==> config.mk <==
export PLATFORM = asap7
export DESIGN_NAME = stopwatch_lap
export DESIGN_NICKNAME = d
export VERILOG_FILES = /design/src/rtl/stopwatch_lap.sv
export SDC_FILE = /design/constraint.sdc
export NUM_CORES = 1
export LEC_CHECK = 0
export BUFFER_PORTS_ARGS = -buffer_cell BUFx2_ASAP7_75t_R
export CAP_MARGIN = 20
export CORE_ASPECT_RATIO = 0.75
export CORE_MARGIN = 1
export CORE_UTILIZATION = 45
export CORNER = BC
export DETAILED_ROUTE_END_ITERATION = 12
export PLACE_DENSITY = 0.67
export SLEW_MARGIN = 5
export SYNTH_ARGS = -nofsm -noshare
export SYNTH_HDL_FRONTEND = slang
export SYNTH_SLANG_ARGS = --single-unit
export TNS_END_PERCENT = 20
==> constraint.sdc <==
# times in ps, capacitances in fF
create_clock -name clk -period 239 [get_ports clk]
set_input_delay 23.9 -clock clk [delete_from_list [all_inputs] [get_ports clk]]
set_output_delay 23.9 -clock clk [all_outputs]
set_load 5 [all_outputs]
==> src/rtl/stopwatch_lap.sv <==
// stopwatch_lap: MM:SS stopwatch with button conditioning, lap freeze, clear,
// and wrap or saturate at 59:59. Optional debouncer: STOPWATCH_DEBOUNCE_EN.
// Params: TICKS_PER_SEC (clk cycles per second), WRAP (1 roll, 0 saturate),
//         DEB_CYCLES (debounce stable count, debounce build only).
// Ports: clk, rst (async, active high), btn_ss/btn_lap (raw buttons),
//        disp {min1,min0,sec1,sec0} BCD, running, lap_active, tick, ovf.
module stopwatch_lap #(
    parameter int TICKS_PER_SEC = 100,
    parameter int WRAP          = 1,
    parameter int DEB_CYCLES    = 16
) (
    input  logic        clk,
    input  logic        rst,
    input  logic        btn_ss,
    input  logic        btn_lap,
    output logic [15:0] disp,
    output logic        running,
    output logic        lap_active,
    output logic        tick,
    output logic        ovf
);

    localparam int PW = (TICKS_PER_SEC > 2) ? $clog2(TICKS_PER_SEC) : 1;
    localparam logic [PW-1:0] PTERM = PW'(TICKS_PER_SEC - 1);

    logic [1:0]    ss_sync;
    logic [1:0]    lap_sync;
    logic          ss_lvl;
    logic          lap_lvl;
    logic          ss_q;
    logic          lap_q;
    logic          ss_p;
    logic          lap_p;
    logic [PW-1:0] presc;
    logic [15:0]   live;
    logic [15:0]   lap_reg;
    logic [15:0]   live_inc;
    logic          at_max;
    logic          term;
    logic          clear;

    always_ff @(posedge clk or posedge rst) begin
        if (rst) begin
            ss_sync  <= 2'b00;
            lap_sync <= 2'b00;
        end else begin
            ss_sync  <= {ss_sync[0], btn_ss};
            lap_sync <= {lap_sync[0], btn_lap};
        end
    end

`ifdef STOPWATCH_DEBOUNCE_EN
    localparam int DW = $clog2(DEB_CYCLES + 1);
    localparam logic [DW-1:0] DLAST = DW'(DEB_CYCLES - 1);

    logic          ss_deb;
    logic          lap_deb;
    logic [DW-1:0] ss_cnt;
    logic [DW-1:0] lap_cnt;

    // Conditioned level follows the synchronised input only after it has
    // disagreed for DEB_CYCLES consecutive samples.
    always_ff @(posedge clk or posedge rst) begin
        if (rst) begin
            ss_deb  <= 1'b0;
            lap_deb <= 1'b0;
            ss_cnt  <= '0;
            lap_cnt <= '0;
        end else begin
            if (ss_sync[1] != ss_deb) begin
                if (ss_cnt == DLAST) begin
                    ss_deb <= ss_sync[1];
                    ss_cnt <= '0;
                end else begin
                    ss_cnt <= ss_cnt + DW'(1);
                end
            end else begin
                ss_cnt <= '0;
            end
            if (lap_sync[1] != lap_deb) begin
                if (lap_cnt == DLAST) begin
                    lap_deb <= lap_sync[1];
                    lap_cnt <= '0;
                end else begin
                    lap_cnt <= lap_cnt + DW'(1);
                end
            end else begin
                lap_cnt <= '0;
            end
        end
    end

    assign ss_lvl  = ss_deb;
    assign lap_lvl = lap_deb;
`else
    assign ss_lvl  = ss_sync[1];
    assign lap_lvl = lap_sync[1];
`endif

    assign ss_p  = ss_lvl & ~ss_q;
    assign lap_p = lap_lvl & ~lap_q;
    assign term  = running && (presc == PTERM);
    // Lap decision uses the pre-toggle running/lap_active state.
    assign clear = lap_p && !running && !lap_active;

    // Whole carry chain resolved combinationally; 59:59 yields 00:00.
    always_comb begin
        live_inc = live;
        at_max   = (live == 16'h5959);
        if (live[3:0] != 4'd9) begin
            live_inc[3:0] = live[3:0] + 4'd1;
        end else begin
            live_inc[3:0] = 4'd0;
            if (live[7:4] != 4'd5) begin
                live_inc[7:4] = live[7:4] + 4'd1;
            end else begin
                live_inc[7:4] = 4'd0;
                if (live[11:8] != 4'd9) begin
                    live_inc[11:8] = live[11:8] + 4'd1;
                end else begin
                    live_inc[11:8] = 4'd0;
                    if (live[15:12] != 4'd5) begin
                        live_inc[15:12] = live[15:12] + 4'd1;
                    end else begin
                        live_inc[15:12] = 4'd0;
                    end
                end
            end
        end
    end

    always_ff @(posedge clk or posedge rst) begin
        if (rst) begin
            ss_q       <= 1'b0;
            lap_q      <= 1'b0;
            presc      <= '0;
            live       <= 16'h0000;
            lap_reg    <= 16'h0000;
            running    <= 1'b0;
            lap_active <= 1'b0;
            tick       <= 1'b0;
            ovf        <= 1'b0;
        end else begin
            ss_q    <= ss_lvl;
            lap_q   <= lap_lvl;
            tick    <= 1'b0;
            running <= running ^ ss_p;
            if (WRAP != 0) begin
                ovf <= 1'b0;
            end
            if (lap_p) begin
                if (running) begin
                    lap_active <= ~lap_active;
                    if (!lap_active) begin
                        lap_reg <= live;
                    end
                end else begin
                    lap_active <= 1'b0;
                end
            end
            if (clear) begin
                presc <= '0;
                live  <= 16'h0000;
                ovf   <= 1'b0;
            end else if (term) begin
                presc <= '0;
                tick  <= 1'b1;
                if (at_max && (WRAP == 0)) begin
                    // Saturate: hold 59:59, stop, sticky overflow.
                    running <= 1'b0;
                    ovf     <= 1'b1;
                end else begin
                    live <= live_inc;
                    if (at_max) begin
                        ovf <= 1'b1;
                    end
                end
            end else if (running) begin
                presc <= presc + PW'(1);
            end
        end
    end

    assign disp = lap_active ? lap_reg : live;

endmodule
==> flow_metrics.tcl, run 1 <==
set metrics [dict create \
    multi_input_area_um2 16.3 \
    synth_common_cells "DFFASRHQNx1, INVx1, NOR2x1, AO21x1, OA21x2" \
    drv_slew 0 \
    path_buf_inv 3 \
    drc 0 \
    clock_power_share_pct 12.9 \
    fillers 425 \
    reg2reg_setup_slack_ps 18 \
    comb_power_share_pct 53.9 \
    design.die.area_um2 124 \
    hold_class "in2async" \
    vias 2541 \
    cp-end-kind "output pin" \
    fin_crit_sh_pct 96.5 \
    critPathLaunchType "flop" \
    start_util_pct 47.3 \
    cts_resized 0 \
    ys.flop_type "DFFASRHQNx1" \
    clk_pin_slew_worst_paths_ps 32 \
    syn_inst 258 \
    cts_buffers 5 \
    finalNetCount 345 \
    wire_per_inst_um 1.59 \
    ys_seq_area_share_pct 49.6 \
    vias_per_cell 6.38 \
    fin_crit_ps 231 \
    ys_seq_elements 49 \
    drtAntennaViolNets 0 \
    crit_path_max_incr_delay_ps 55 \
    rows 28 \
    path_max_fanout 23 \
    track_usage_pct 6.37 \
    synth_area_leaders "DFFASRHQNx1, NOR2x1, OA21x2" \
    worst_slack_ps 8.25 \
    p_leak_nw 20.5 \
    rsz0062_at_grt "no" \
    grt_pass1_wl_mm 1.03 \
    post-place-ws_ps 25.2 \
    hold_violations 0 \
    critical_path_arrival_ps 207 \
    drv_cap 0 \
    setup_violations 0 \
    gp_congestion 0.544 \
    synth_area_um2 37.4 \
    p_switching_mw 0.519 \
    slew_headroom_pct 65.1 \
    core_area_um2 79.2 \
    drt-total-wl_um 632 \
    irDropWorstVdd_mv 6.86 \
    worst_pin_slew_ps 112 \
    wl_m4_um 56 \
    area_growth_syn_to_layout_pct 17.4 \
    status "finished clean" \
    m3_length_um 288 \
    yosys_warnings 1 \
    io_pins 24 \
    cts-root-buf "BUFx2" \
    powerDensity_nw_per_um2 27000 \
    cts_tree "built" \
    grt_max_degree 50 \
    drive_gt1_share_pct 27.8 \
    clock_path_buffers 2 \
    htree_levels 2 \
    avgSynthCellArea_um2 0.145 \
    grt_pass1_vias 2232 \
    async_flop_share_pct 100 \
    fin_setup_tns_ps 0 \
    p_seq_share_pct 33.2 \
    cp_slowest_cell "DFFASRHQNx1" \
    fp.dieW_um 12.5 \
    p_int_mw 0.669 \
    io_buffers 23 \
    yosys.area.top_type "DFFASRHQNx1" \
    yosys.cell_count.top_type "DFFASRHQNx1" \
    switching_share_pct 43.7 \
    wl_m2_um 274 \
    hpwl_um 446 \
    clkSinkCount 49 \
    crit_type "reg2out" \
    max_freq_mhz 4330 \
    die_h_um 9.90 \
    yosysTopAreaCellShare_pct 49.6 \
    clk_latency_ps 42 \
    drt_iter0_drc 74 \
    gr-total-overflow 0 \
    num_antenna_cells 0 \
    critPathRequiredTime_ps 215 \
    first_pass_iters 3 \
    skew_ps 4.65 \
    seqCellArea_um2 18.6 \
    path_cells "INVx1 -> BUFx3 -> NAND2x1 -> OA21x2 -> BUFx2" \
    cp_top_family "buffers and inverters" \
    synthDistinctLibCells 27 \
]
==> timing repair <==
action | 4_1_cts | 5_1_grt
endpoints found under the hold margin | 2 | 2
hold buffers | 4 | 2
endpoints found under the setup margin | 0 | 8
setup buffers | 0 | 1
==> power by group through the flow <==
| stage | clock (mW) | sequential [mW] | combinational, mW |
|---|---|---|---|
| floorplan | 0 | 0.400 | 0.513 |
| global placement | 0 | 0.402 | 0.629 |
| detailed placement | 0 | 0.403 | 0.632 |
| CTS | 0.155 | 0.396 | 0.636 |
| global route | 0.163 | 0.398 | 0.669 |
| finish | 0.153 | 0.394 | 0.640 |
==> worst register-to-register path: cells and delay by family (launching register included) <==
family	cells	stage delay (ps)
AO/OA/AOI/OAI	1	15
buffers and inverters	1	25
flip-flops	1	53
AND/OR/NAND/NOR	4	115
==> path summary, 6_finish.rpt <==
path	from	cells after the start	end
max	lap_active	5	disp[14]
min	rst	3	ss_sync[0]
max reg2reg	presc[6]	6	live[2]
min reg2reg	lap_sync[0]	1	lap_sync[1]
max in group asynchronous	rst	3	live[11]
min in group clk	btn_ss	4	ss_sync[0]
==> layer usage <==
layer,part of all wire [%],track usage (%)
M5,2.1,1.75
M2,43,16.8
M4,8.9,2.04
M7,0,0
M6,0,0
M3,46,11.0
==> cell usage in the layout (no fill, tap or decap), types with 2 or more instances in the layout <==
master       synthesis  routed
OR2x2                2       2
OA21x2              21      21
AND3x1              12      12
XNOR2x2              5       5
NOR3x1               3       3
OR5x1                5       5
OR4x2                3       3
BUFx3                1      12
AO21x1              23      23
OA211x2              2       2
NAND2x1             17      17
OR3x1                8       8
TIEHIx1              1      49
NOR2x1              25      25
DFFASRHQNx1         49      49
OAI21x1              6       6
AOI21x1              5       5
AND2x2              12      12
OR4x1                9       9
INVx1               29      29
BUFx2               10      35
AND4x1               4       4
==> cell families (layout without fill, tap and decap cells) <==
kind of cell	Yosys count	after routing	synth area share [%]
buffers and inverters	43	79	6.66
xor gates and xnor gates	5	5	2.14
and+or+nand+nor	101	101	25.5
AOI/OAI and AO/OA	59	59	15.9
DFF	49	49	49.6
other	1	49	0.117
==> stage by stage <==
| step | std cells | hold WS (ps) | power, mW | area, um^2 | util (%) |
|---|---|---|---|---|---|
| floorplan | 306 | 13.9 | 0.913 | 39.5 | - |
| global placement | 383 | 25.0 | 1.03 | 42.7 | 53.9 |
| detailed placement | 383 | 25.0 | 1.04 | 42.7 | 53.9 |
| CTS | 395 | 0.663 | 1.19 | 43.7 | 55.2 |
| global route | 398 | 11.1 | 1.23 | 43.9 | 55.5 |
| finish | 398 | 8.47 | 1.19 | 43.9 | 55.5 |
==> cell type report <==
type	instances	share of cell area, %
timing repair buffer	42	7.53
inverter	29	2.89
tie	49	4.88
sequential	49	42.3
tap	56	3.72
clock buffer	7	1.39
clock inverter	1	0.166
multi-input combinational	165	37.1
(Power assumes the default switching activity.)
==> run 2, diff against run 1 <==
--- a/config.mk
+++ b/config.mk
@@ -9,10 +9,11 @@
 export CAP_MARGIN = 20
 export CORE_ASPECT_RATIO = 0.75
 export CORE_MARGIN = 1
-export CORE_UTILIZATION = 45
+export CORE_UTILIZATION = 52
 export CORNER = BC
+export CTS_CLUSTER_SIZE = 30
 export DETAILED_ROUTE_END_ITERATION = 12
-export PLACE_DENSITY = 0.67
+export PLACE_DENSITY = 0.75
 export SLEW_MARGIN = 5
 export SYNTH_ARGS = -nofsm -noshare
 export SYNTH_HDL_FRONTEND = slang
==> flow_metrics.tcl, run 2 (synthesis results as in run 1) <==
set metrics [dict create \
    final_cell_mix "DFFASRHQNx1, TIEHIx1, BUFx2" \
    cts_resized 0 \
    wl_m2_um 250 \
    drc 0 \
    critPathLaunchType "flop" \
    drv_cap 0 \
    drt_iter0_drc 51 \
    gr-total-overflow 0 \
    hold_violations 0 \
    rr_startpoint "presc[6]" \
    clk_latency_ps 42 \
    hold_class "in2async" \
    drt-total-wl_um 606 \
    clkSinkCount 49 \
    crit_path_max_incr_delay_ps 50 \
    fp.dieW_um 11.8 \
    grt_pass1_vias 2258 \
    gp_congestion 0.546 \
    first_pass_iters 3 \
    drive_gt1_share_pct 27.6 \
    drtAntennaViolNets 0 \
    start_util_pct 54.9 \
    p_leak_nw 20.5 \
    hpwl_um 433 \
    critPathRequiredTime_ps 215 \
    grt_pass1_wl_mm 1.02 \
    vias 2584 \
    reg2reg_setup_slack_ps 17 \
    htree_levels 2 \
    track_usage_pct 6.99 \
    clock_path_buffers 2 \
    skew_ps 3.89 \
    rr_endpoint "live[2]" \
    p_total_mw 1.19 \
    powerDensity_nw_per_um2 27200 \
    io_pins 24 \
    slew_headroom_pct 58.7 \
    fin_crit_ps 228 \
    cp_slowest_cell "DFFASRHQNx1" \
    setup_violations 0 \
    fin_setup_tns_ps 0 \
    clk_pin_slew_worst_paths_ps 32 \
    grt_max_degree 50 \
    num_antenna_cells 0 \
    die_h_um 9.35 \
    cp-end-kind "output pin" \
    cts_buffers 5 \
    rows 26 \
    drv_slew 0 \
    irDropWorstVdd_mv 6.77 \
    critical_path_arrival_ps 204 \
    crit_type "reg2out" \
    finalNetCount 344 \
    worst_pin_slew_ps 132 \
    design.die.area_um2 110 \
    rsz0062_at_grt "no" \
    path_cells "INVx1 -> BUFx3 -> NAND2x1 -> OA21x2 -> BUFx2" \
    path_buf_inv 3 \
    core_area_um2 68.2 \
    cts-root-buf "BUFx2" \
    cp_top_family "buffers and inverters" \
    m3_length_um 284 \
    wire_per_inst_um 1.54 \
    path_max_fanout 31 \
    vias_per_cell 6.58 \
    status "finished clean" \
    cts_tree "built" \
    reg2reg_depth 6 \
    area_growth_syn_to_layout_pct 17.0 \
    wl_m4_um 58 \
    max_freq_mhz 4400 \
    io_buffers 23 \
    fin_crit_sh_pct 95.2 \
]
## run 2: worst max path at each step
stage | startpoint | endpoint | slack [ps] | cells past startpoint
global route | lap_active | disp[13] | 6 | 5
CTS | lap_active | disp[12] | 2 | 5
global placement | presc[6] | live[14] | 26 | 5
detailed placement | presc[6] | live[14] | 23 | 5
floorplan | presc[1] | live[11] | 21 | 6
finish | lap_active | disp[10] | 11 | 5
## run 2: through the flow
stage	hold slack, ps	instance area (um^2)	worst slack (ps)	instances	utilization [%]
after floorplan	13.9	39.5	20.6	306	-
after detailed placement	25.0	42.5	22.6	378	62.3
after CTS	0.598	43.6	1.96	390	63.8
final	1.55	43.8	11.5	393	64.2
after global routing	9.56	43.8	6.15	393	64.2
after global placement	25.0	42.5	25.6	378	62.3
## run 2: layout make-up
class / count / area, um^2
Fill cell: 377 / 24.5
Sequential cell: 49 / 18.6
Multi-Input combinational cell: 165 / 16.3
Timing Repair Buffer: 41 / 3.22
Tie cell: 49 / 2.14
Tap cell: 52 / 1.52
Inverter: 29 / 1.27
Clock buffer: 6 / 0.598
Clock inverter: 2 / 0.146
## run 2: power breakdown
part,leakage (nW),internal (mW),switching [mW],total (mW)
registers,5.25,0.333,0.0598,0.392
clock network,0.544,0.0622,0.101,0.163
logic,14.7,0.279,0.357,0.636
total,20.5,0.674,0.518,1.19
## run 2: metal layers
metal	up-vias	global-route usage, %	share of wire [%]
M7	-	0	0
M6	0	0	0
M5	0	1.79	2.0
M4	16	2.36	9.6
M3	157	12.4	47
M2	1432	17.9	41
M1	979	-	-
## run 2: tightest hold or removal path, delay by kind of cell
family,cells,cell delay (ps)
buffers and inverters,3,51
## run 2: what timing repair did
| item | in CTS | in global routing |
|---|---|---|
| hold endpoints to repair | 2 | 2 |
| setup buffers | 0 | 1 |
| hold buffers | 4 | 2 |
| setup endpoints to repair | 0 | 12 |
